`src/rtl/btb_pkg.sv`:
```
// Shared types and helpers for the branch target buffer: counter encodings,
// sweep FSM states and the 2-bit saturating counter update.
package btb_pkg;

  localparam logic [1:0] CTR_WEAK_TAKEN = 2'b10;

  typedef enum logic {
    BTB_IDLE  = 1'b0,
    BTB_SWEEP = 1'b1
  } btb_state_e;

  // Taken counts up toward 3, not-taken counts down toward 0; never wraps.
  function automatic logic [1:0] ctr_update(input logic [1:0] ctr, input logic taken);
    logic [1:0] nxt;
    nxt = ctr;
    if (taken) begin
      if (ctr != 2'b11) nxt = ctr + 2'b01;
    end else begin
      if (ctr != 2'b00) nxt = ctr - 2'b01;
    end
    return nxt;
  endfunction

endpackage

```
`src/rtl/btb_sweep_ctrl.sv`:
```
// Invalidation sweep sequencer: walks every BTB index once (DEPTH cycles),
// clearing one valid bit per cycle; a Flush during the sweep restarts it at 0.
module btb_sweep_ctrl
  import btb_pkg::*;
#(
  parameter int INDEX_BITS = 4
) (
  input  logic                  Clk,
  input  logic                  Rst_n,
  input  logic                  Flush,
  output logic                  Busy,
  output logic                  ClrEn,
  output logic [INDEX_BITS-1:0] ClrIdx
);

  btb_state_e            state_q;
  logic [INDEX_BITS-1:0] ptr_q;

  always_ff @(posedge Clk or negedge Rst_n) begin
    if (!Rst_n) begin
      state_q <= BTB_IDLE;
      ptr_q   <= '0;
    end else begin
      case (state_q)
        BTB_IDLE: begin
          if (Flush) begin
            state_q <= BTB_SWEEP;
            ptr_q   <= '0;
          end
        end
        BTB_SWEEP: begin
          if (Flush) begin
            ptr_q <= '0;
          end else if (&ptr_q) begin
            state_q <= BTB_IDLE;
            ptr_q   <= '0;
          end else begin
            ptr_q <= ptr_q + 1'b1;
          end
        end
        default: begin
          state_q <= BTB_IDLE;
          ptr_q   <= '0;
        end
      endcase
    end
  end

  assign Busy   = (state_q == BTB_SWEEP);
  assign ClrEn  = Busy;
  assign ClrIdx = ptr_q;

endmodule

```
`src/rtl/branch_target_buffer.sv`:
```
// Direct-mapped BTB: zero-latency lookup of FetchPC, trained on the clock edge
// by execute; updates are dropped while a sweep is busy. Optional BTB_BYPASS_EN.
module branch_target_buffer
  import btb_pkg::*;
#(
  parameter int INDEX_BITS = 4
) (
  input  logic        Clk,
  input  logic        Rst_n,
  input  logic [31:0] FetchPC,
  output logic [31:0] SuperData,
  output logic        SuperSel,
  input  logic        UpdEn,
  input  logic [31:0] UpdPC,
  input  logic [31:0] UpdTarget,
  input  logic        UpdTaken,
  input  logic        Flush,
  output logic        Busy
);

  localparam int DEPTH    = 2 ** INDEX_BITS;
  localparam int TAG_BITS = 30 - INDEX_BITS;

  logic                valid_q [DEPTH];
  logic [1:0]          ctr_q   [DEPTH];
  logic [TAG_BITS-1:0] tag_q   [DEPTH];
  logic [31:0]         tgt_q   [DEPTH];

  logic                  clr_en;
  logic [INDEX_BITS-1:0] clr_idx;

  btb_sweep_ctrl #(
    .INDEX_BITS(INDEX_BITS)
  ) u_sweep (
    .Clk   (Clk),
    .Rst_n (Rst_n),
    .Flush (Flush),
    .Busy  (Busy),
    .ClrEn (clr_en),
    .ClrIdx(clr_idx)
  );

  logic [INDEX_BITS-1:0] fetch_idx, upd_idx;
  logic [TAG_BITS-1:0]   fetch_tag, upd_tag;
  logic                  unused_pc_lsbs;

  assign fetch_idx      = FetchPC[INDEX_BITS+1:2];
  assign fetch_tag      = FetchPC[31:INDEX_BITS+2];
  assign upd_idx        = UpdPC[INDEX_BITS+1:2];
  assign upd_tag        = UpdPC[31:INDEX_BITS+2];
  assign unused_pc_lsbs = ^{FetchPC[1:0], UpdPC[1:0]};

  logic       upd_act, upd_hit, upd_train, upd_alloc, upd_wr_tgt;
  logic [1:0] upd_ctr_d;

  assign upd_act    = UpdEn && !Busy;
  assign upd_hit    = valid_q[upd_idx] && (tag_q[upd_idx] == upd_tag);
  assign upd_train  = upd_act && upd_hit;
  assign upd_alloc  = upd_act && !upd_hit && UpdTaken;
  assign upd_wr_tgt = upd_alloc || (upd_train && UpdTaken);
  assign upd_ctr_d  = upd_hit ? ctr_update(ctr_q[upd_idx], UpdTaken) : CTR_WEAK_TAKEN;

  // Sweep clears and training never collide: training is suppressed while Busy.
  always_ff @(posedge Clk or negedge Rst_n) begin
    if (!Rst_n) begin
      for (int i = 0; i < DEPTH; i++) begin
        valid_q[i] <= 1'b0;
        ctr_q[i]   <= 2'b00;
      end
    end else begin
      if (clr_en) begin
        valid_q[clr_idx] <= 1'b0;
      end
      if (upd_train || upd_alloc) begin
        valid_q[upd_idx] <= 1'b1;
        ctr_q[upd_idx]   <= upd_ctr_d;
      end
    end
  end

  // Tag and target are only ever read qualified by valid, so they carry no reset.
  always_ff @(posedge Clk) begin
    if (upd_alloc) begin
      tag_q[upd_idx] <= upd_tag;
    end
    if (upd_wr_tgt) begin
      tgt_q[upd_idx] <= UpdTarget;
    end
  end

  logic        look_hit;
  logic [1:0]  look_ctr;
  logic [31:0] look_tgt;

`ifdef BTB_BYPASS_EN
  logic byp;

  // A miss + not-taken update leaves the entry untouched, so it needs no bypass.
  assign byp = upd_act && (upd_idx == fetch_idx) && (upd_tag == fetch_tag)
               && (upd_hit || UpdTaken);

  always_comb begin
    look_hit = valid_q[fetch_idx] && (tag_q[fetch_idx] == fetch_tag);
    look_ctr = ctr_q[fetch_idx];
    look_tgt = tgt_q[fetch_idx];
    if (byp) begin
      look_hit = 1'b1;
      look_ctr = upd_ctr_d;
      look_tgt = upd_wr_tgt ? UpdTarget : tgt_q[fetch_idx];
    end
  end
`else
  always_comb begin
    look_hit = valid_q[fetch_idx] && (tag_q[fetch_idx] == fetch_tag);
    look_ctr = ctr_q[fetch_idx];
    look_tgt = tgt_q[fetch_idx];
  end
`endif

  assign SuperSel  = look_hit && look_ctr[1] && !Busy;
  assign SuperData = look_hit ? look_tgt : 32'h0;

endmodule
```
`config.mk`:
```
export PLATFORM = ihp-sg13g2
export DESIGN_NAME = branch_target_buffer
export DESIGN_NICKNAME = d
export VERILOG_FILES = /design/src/rtl/btb_pkg.sv /design/src/rtl/btb_sweep_ctrl.sv /design/src/rtl/branch_target_buffer.sv
export SDC_FILE = /design/constraint.sdc
export NUM_CORES = 1
export LEC_CHECK = 0
export BUFFER_PORTS_ARGS = -buffer_cell sg13g2_buf_2
export CORE_UTILIZATION = 58
export DETAILED_ROUTE_END_ITERATION = 10
export GPL_TIMING_DRIVEN = 0
export PLACE_DENSITY = 0.86
export RECOVER_POWER = 100
export SLEW_MARGIN = 20
export SYNTH_ARGS = -nofsm -noshare
export SYNTH_HDL_FRONTEND = slang
export SYNTH_SLANG_ARGS = --single-unit
```
`constraint.sdc`:
```
create_clock -name Clk -period 3.78 [get_ports Clk]
set_input_delay 0.756 -clock Clk [delete_from_list [all_inputs] [get_ports Clk]]
set_output_delay 0.756 -clock Clk [all_outputs]
set_load 0.01 [all_outputs]
```
==> impl_metrics.env, run 1 <==
export IMPL_worstHoldEndpoint="ctr_q[20]$_DFFE_PN0P_"
export IMPL_num_nets_final=5044
export IMPL_ant_nets=0
export IMPL_min_from="ctr_q[20]$_DFFE_PN0P_"
export IMPL_final_setup_worst_slack_ns=-0.307
export IMPL_tap_cells=0
export IMPL_rows=105
export IMPL_syn_inst=3436
export IMPL_ys_seq_area_frac=0.513
export IMPL_ys_seq_elements=981
export IMPL_post_route_cells_drive_above_1_share=0.118
export IMPL_endpoint_kind="flop"
export IMPL_synth_top_flop_cell="dfrbpq_1"
export IMPL_wire_length_of_the_first_global_routing_pass_um=344000
export IMPL_reg2reg_to="tag_q[1][21]$_DFFE_PP_"
export IMPL_cts_sink_count=981
export IMPL_dr_first_iter_drc_count=3313
export IMPL_detail_route_first_pass_iterations=6
export IMPL_fill_cells=5938
export IMPL_total_switching_power_mw=4.30
export IMPL_worst_setup_hold_path_clk_slew_ns=0.03
export IMPL_clock_skew_final_ns=0.0145
export IMPL_combPwrFrac=0.063
export IMPL_die_height_um=437
export IMPL_p_int_mw=21.9
export IMPL_placed_area_um2=103000
export IMPL_share_clk_of_total_power=0.391
export IMPL_yosysUniqueCellTypes=36
export IMPL_grt_setup_unrepaired="true"
export IMPL_avgSynthCellArea_um2=27.3
export IMPL_reg2reg_setup_slack_ns=0.91
export IMPL_vdd_ir_drop_worst_mv=13.5
export IMPL_per_cell_via_count_in_the_routed_design=7.26
export IMPL_hold_depth=2
export IMPL_number_of_global_route_vias_before_repair=35400
export IMPL_num_vias=35900
export IMPL_diodes=0
export IMPL_cts_max_level=5
export IMPL_die_width_um=437
export IMPL_cellPowerDensity_nw_per_um2=232
export IMPL_critPathArrivalTime_ns=4.37
export IMPL_core_area_um2=159000
export IMPL_status="finished with violations"
export IMPL_syn_to_final_growth_pct=20.9
export IMPL_worstSetupPathType="input port to flop"
export IMPL_violations_in_the_final_reports="fanout limit, setup timing"
export IMPL_timing_fmax_ghz=0.245
export IMPL_clock_latency_ns=0.41
export IMPL_drv_cap=0
export IMPL_grt_usage=0.167
export IMPL_finalSetupViolations=438
export IMPL_actual_slew_at_the_worst_max_slew_pin_ns=0.631
export IMPL_switching_share=0.164
export IMPL_place_detailed_hpwl_um=184000
export IMPL_design_portCount=135
export IMPL_initial_utilization=0.588
export IMPL_root_buffer="buf_16"
export IMPL_drc_errors=0
export IMPL_yosysWarnings=1
export IMPL_total_power_mw=26.2
export IMPL_report_final_hold_viol_count=0
export IMPL_finalWeightedCongestion=0.560
export IMPL_number_of_port_buffers=66
export IMPL_timing_final_max_slew_violations=0
export IMPL_route_final_wire_length_um=253000
export IMPL_seq_power_share=0.547
export IMPL_finalWorstPathRequiredPeriod_ns=4.09
export IMPL_grt_max_degree=17
export IMPL_critical_path_max_fanout=8
export IMPL_die_area_um2=191000
export IMPL_postLayoutCellArea_um2=113000
export IMPL_drv_fanout=1
export IMPL_globalRouteOverflowTotal=0
export IMPL_worstPathRequired_ns=4.07
export IMPL_syn_cell_area_um2=93600
export IMPL_start_kind="input port"
export IMPL_numCtsBuffers=172
export IMPL_layout_area_seq_um2=48100
export IMPL_worstHoldPathType="flop to flop"
export IMPL_multiInputGateArea_um2=39400
export IMPL_leakage_nw=3890
export IMPL_rr_startpoint="tag_q[5][9]$_DFFE_PP_"
export IMPL_worstRegToRegCells=14
export IMPL_cts_buffer_depth=4
export IMPL_grt_antenna_before_repair=1
export IMPL_max_slew_margin_rel=0.749
export IMPL_routedWlPerCell_um=51.1
export IMPL_final_period_utilization=1.08
export IMPL_tritoncts="done"
[sequential cells by signal (all words and copies together) (netlist names)]
signal,cells
tgt_q,512
u_sweep.Busy,1
valid_q,16
ctr_q,32
u_sweep.ClrIdx,4
tag_q,416
[per-layer routing]
metal	vias to the layer above	routed length, um	GRT usage
Metal1	16000	-	-
Metal2	17300	114000	0.379
Metal3	2352	108000	0.261
Metal5	-	2640	0.00302
Metal4	206	27700	0.0374
[metrics by stage]
stage               setup TNS (ns)  cells  hold slack [ns]  utilization  setup slack (ns)
floorplan                        0   4363            0.270            -             0.714
global placement            -19.40   4429            0.289        0.634            -0.661
detailed placement        -1005.10   4721            0.292        0.647             -2.16
CTS                          -3.20   4933            0.300        0.712            -0.110
global route                -72.53   4947            0.318        0.711            -0.278
finish                      -83.04   4947            0.302        0.711            -0.307
[critical path: stages]
cell and delay, ns:
buf_8 0.06, buf_4 0.16, buf_8 0.12, buf_1 0.35, buf_8 0.20, buf_4 0.20, buf_1 0.19, buf_1 0.24
nor2_1 0.07, o21ai_1 0.05, nand4_1 0.19, o21ai_1 0.14, nand4_1 0.16, nor4_2 0.34, buf_8 0.18, buf_16 0.07
nor2_1 0.07, buf_16 0.13, buf_2 0.14, buf_1 0.31, mux2_1 0.21
[worst max-delay path by stage]
stage / startpoint / end / slack, ns / depth (start not counted)
6_report: UpdPC[5] / tag_q[1][21]$_DFFE_PP_ / -0.31 / 21
4_1_cts: FetchPC[3] / SuperData[15] / -0.11 / 16
5_1_grt: FetchPC[3] / SuperData[11] / -0.28 / 17
3_5_place_dp: FetchPC[3] / SuperData[14] / -2.16 / 18
3_3_place_gp: FetchPC[5] / SuperData[0] / -0.66 / 11
2_1_floorplan: FetchPC[2] / SuperData[10] / 0.71 / 11
[power by group through the flow]
| stage | Clock, mW | Combinational [mW] | Sequential [mW] |
|---|---|---|---|
| 2_1_floorplan | 0 | 1.03 | 14.4 |
| 3_3_place_gp | 0 | 1.35 | 14.4 |
| 3_5_place_dp | 0 | 1.47 | 14.4 |
| 4_1_cts | 10.1 | 1.56 | 14.3 |
| 5_1_grt | 10.5 | 1.69 | 14.3 |
| 6_report | 10.2 | 1.64 | 14.3 |
[area by class of cell]
type	count	area share
Sequential cell	981	0.425
Multi-Input combinational cell	2016	0.348
Tie cell	928	0.0595
Inverter	44	0.00213
Buffer	394	0.0529
Clock buffer	178	0.0711
Timing Repair Buffer	406	0.0415
[cells in the mapped netlist, types with 2 or more instances]
master    instances  share of area
dfrbpq_1        981           0.51
nand2_1          76         0.0059
buf_1           166          0.013
or2_1             7        0.00068
mux2_1         1050           0.20
nand3b_1          5        0.00068
nor2b_2          12         0.0016
xor2_1           21         0.0033
or4_1             4        0.00062
nor3_1           13         0.0013
nor2b_1          52         0.0050
and2_1           10        0.00097
buf_8            40          0.010
mux4_1          382           0.16
nand3_1          17         0.0016
xnor2_1          38         0.0059
buf_4            34         0.0053
or3_1             2        0.00027
a21o_1            3        0.00041
a22oi_1          21         0.0024
a21oi_1          43         0.0042
buf_2            98         0.0095
nand4_1          19         0.0022
nor4_1            7        0.00081
buf_16           56          0.027
inv_1            43         0.0025
o21ai_1          73         0.0071
nor2_2            4        0.00047
nor2_1           77         0.0060
a221oi_1         19         0.0029
nand2b_1         58         0.0056
[cells by family after synthesis]
family                 share of synthesized area
flip-flops                                 0.513
buffers and inverters                     0.0674
AND/OR/NAND/NOR                           0.0343
AO/OA/AOI/OAI                             0.0170
other                                  0.0000775
XOR/XNOR                                 0.00915
multiplexers                               0.359
[placed cells by master, fill, tap and decap left out, drive strengths merged, types with 7 or more instances in the layout]
master	count
a21oi	43
a221oi	19
a22oi	21
and2	10
buf	977
dfrbpq	981
inv	44
mux2	1050
mux4	382
nand2	76
nand2b	58
nand3	17
nand4	19
nor2	81
nor2b	64
nor3	13
nor4	8
o21ai	73
or2	7
tiehi	928
xnor2	38
xor2	21
[what timing repair did]
action	CTS	global route
pin swaps	17	21
endpoints found under the setup margin	887	287
gates resized for setup	269	63
setup buffers	34	12
hold buffers	0	0
No activity file was read; power rests on OpenSTA's default activity.
==> inputs of run 2 (changes only) <==
--- a/config.mk
+++ b/config.mk
@@ -6,11 +6,13 @@
 export NUM_CORES = 1
 export LEC_CHECK = 0
 export BUFFER_PORTS_ARGS = -buffer_cell sg13g2_buf_2
+export CORE_MARGIN = 30
 export CORE_UTILIZATION = 58
 export DETAILED_ROUTE_END_ITERATION = 10
 export GPL_TIMING_DRIVEN = 0
 export PLACE_DENSITY = 0.86
 export RECOVER_POWER = 100
+export REMOVE_ABC_BUFFERS = 1
 export SLEW_MARGIN = 20
 export SYNTH_ARGS = -nofsm -noshare
 export SYNTH_HDL_FRONTEND = slang
==> run 2 against run 1 <==
  * The flow still finishes with violations (fanout limit, setup timing)
  * Register-to-register slack worse by 0.03 ns
  * Setup slack got worse by 0.46 ns
  * Final cell count is 2.6% lower
  * Flip-flop and latch count is the same
  * Critical path depth down 5
  * Core utilization decreased by 3.1 points
  * Fmax decreased by 10%
  * Design area is 3.4% lower
  * Sequential share of layout area up 1.5 points
  * Clock power about the same
  * Combinational power is 15% lower
==> impl_metrics.env, run 2 (synthesis gave the netlist of run 1 again) <==
export IMPL_die_height_um=462
export IMPL_layout_common_cells="mux2_1 (1050), dfrbpq_1 (981), tiehi (928), mux4_1 (382), buf_1 (380)"
export IMPL_core_area_um2=161000
export IMPL_finalWorstPathRequiredPeriod_ns=4.54
export IMPL_drv_cap=0
export IMPL_worstPathRequired_ns=3.02
export IMPL_grt_usage=0.127
export IMPL_tap_cells=0
export IMPL_route_metal4_wl_um=16400
export IMPL_number_of_port_buffers=130
export IMPL_timing_final_max_slew_violations=0
export IMPL_finalNonFillerCells=4820
export IMPL_route_final_wire_length_um=219000
export IMPL_clock_latency_ns=0.41
export IMPL_ant_nets=0
export IMPL_vdd_ir_drop_worst_mv=6.65
export IMPL_cts_max_level=5
export IMPL_endpoint_kind="output pin"
export IMPL_initial_utilization=0.582
export IMPL_hold_depth=2
export IMPL_critPathArrivalTime_ns=3.79
export IMPL_clock_skew_final_ns=0.0129
export IMPL_finalSetupViolations=629
export IMPL_num_nets_final=4916
export IMPL_critical_path_max_fanout=8
export IMPL_final_period_utilization=1.20
export IMPL_timing_fmax_ghz=0.220
export IMPL_finalWeightedCongestion=0.490
export IMPL_drt_metal2_wl_um=110000
export IMPL_worstHoldPathType="flop to flop"
export IMPL_globalRouteOverflowTotal=0
export IMPL_layout_cells_most_common="mux2_1"
export IMPL_drv_fanout=1
export IMPL_reg_largest_list="tgt_q: 512 flops, tag_q: 416 flops, ctr_q: 32 flops"
export IMPL_leakage_nw=4120
export IMPL_status="finished with violations"
export IMPL_grt_setup_unrepaired="true"
export IMPL_syn_to_final_growth_pct=16.7
export IMPL_dr_first_iter_drc_count=2906
export IMPL_wire_length_of_the_first_global_routing_pass_um=308000
export IMPL_design_portCount=135
export IMPL_largest_register="tgt_q"
export IMPL_worstSetupPathType="input port to output pin"
export IMPL_detail_route_first_pass_iterations=5
export IMPL_start_kind="input port"
export IMPL_route_metal3_wl_um=91300
export IMPL_drc_errors=0
export IMPL_grt_max_degree=17
export IMPL_routedWlPerCell_um=45.4
export IMPL_final_setup_worst_slack_ns=-0.763
export IMPL_die_width_um=462
export IMPL_cts_hold_buf=0
export IMPL_numCtsBuffers=172
export IMPL_largest_register_ff_count=512
export IMPL_root_buffer="buf_16"
export IMPL_report_final_hold_viol_count=0
export IMPL_cellPowerDensity_nw_per_um2=237
export IMPL_num_vias=34400
export IMPL_max_slew_margin_rel=0.769
export IMPL_violations_in_the_final_reports="fanout limit, setup timing"
export IMPL_cts_sink_count=981
export IMPL_die_area_um2=213000
export IMPL_postLayoutCellArea_um2=109000
export IMPL_actual_slew_at_the_worst_max_slew_pin_ns=0.578
export IMPL_placed_cells_incl_taps=4608
export IMPL_place_detailed_hpwl_um=151000
export IMPL_cts_buffer_depth=4
export IMPL_diodes=0
export IMPL_post_route_cells_drive_above_1_share=0.108
export IMPL_per_cell_via_count_in_the_routed_design=7.13
export IMPL_tritoncts="done"
export IMPL_worstRegToRegCells=13
export IMPL_number_of_global_route_vias_before_repair=34600
export IMPL_worst_setup_hold_path_clk_slew_ns=0.03
export IMPL_placed_area_um2=99200
export IMPL_fill_cells=6241
export IMPL_rows=106
export IMPL_grt_antenna_before_repair=0
==> run 2: area by class of cell <==
cell class | count | area [um2] | area share
Inverter | 44 | 241 | 0.00221
Clock buffer | 177 | 8030 | 0.0734
Sequential cell | 981 | 48100 | 0.440
Clock inverter | 2 | 12.7 | 0.000116
Tie cell | 928 | 6740 | 0.0616
Timing Repair Buffer | 672 | 6840 | 0.0626
Multi-Input combinational cell | 2016 | 39400 | 0.360
==> run 2: per-layer routing <==
metal	track usage	share of wire	vias up
Metal5	0.00146	0.0034	-
Metal4	0.0146	0.075	50
Metal3	0.192	0.42	1721
Metal2	0.315	0.50	16800
Metal1	-	-	15800
==> run 2: worst paths after layout <==
kind	start	to	slack [ns]
setup / recovery	FetchPC[5]	SuperData[19]	-0.76
hold / removal	ctr_q[20]$_DFFE_PN0P_	ctr_q[20]$_DFFE_PN0P_	0.30
setup reg to reg	tag_q[10][15]$_DFFE_PP_	tag_q[0][19]$_DFFE_PP_	0.88
hold reg to reg	ctr_q[20]$_DFFE_PN0P_	ctr_q[20]$_DFFE_PN0P_	0.30
max in group asynchronous	Rst_n	valid_q[1]$_DFF_PN0_	2.43
min in group asynchronous	Rst_n	ctr_q[22]$_DFFE_PN0P_	0.80
==> run 2: what timing repair did <==
action / in CTS / in global routing
resized for setup: 323 / 43
pin swaps: 18 / 19
setup buffers: 22 / 28
endpoints found under the setup margin: 589 / 441
==> run 2: report_power, final <==
part	switching (mW)	internal (mW)
combinational	0.668	0.725
clock	3.37	6.82
sequential	0.0828	14.2
total	4.12	21.8
==> run 2: per-stage QoR <==
step / utilization / hold WS [ns] / worst slack (ns) / total power, mW / TNS [ns]
floorplan: - / 0.270 / -1.14 / 15.1 / -366.06
global placement: 0.594 / 0.286 / -8.38 / 16.0 / -4160.15
detailed placement: 0.617 / 0.289 / -2.94 / 15.7 / -876.37
CTS: 0.677 / 0.296 / -0.641 / 25.8 / -19.05
global route: 0.680 / 0.325 / -0.729 / 26.3 / -307.67
finish: 0.680 / 0.295 / -0.763 / 25.9 / -290.73
==> run 2: worst max-delay path, stage by stage <==
cell and delay, ns:
buf_4 0.13, buf_8 0.13, buf_4 0.18, buf_8 0.14, buf_4 0.14, nor2_2 0.05, a21oi_2 0.12, xnor2_1 0.14
nand4_1 0.38, nor4_2 0.35, nand4_1 0.56, buf_8 0.23, buf_8 0.11, buf_8 0.11, nor2b_2 0.12, buf_2 0.13
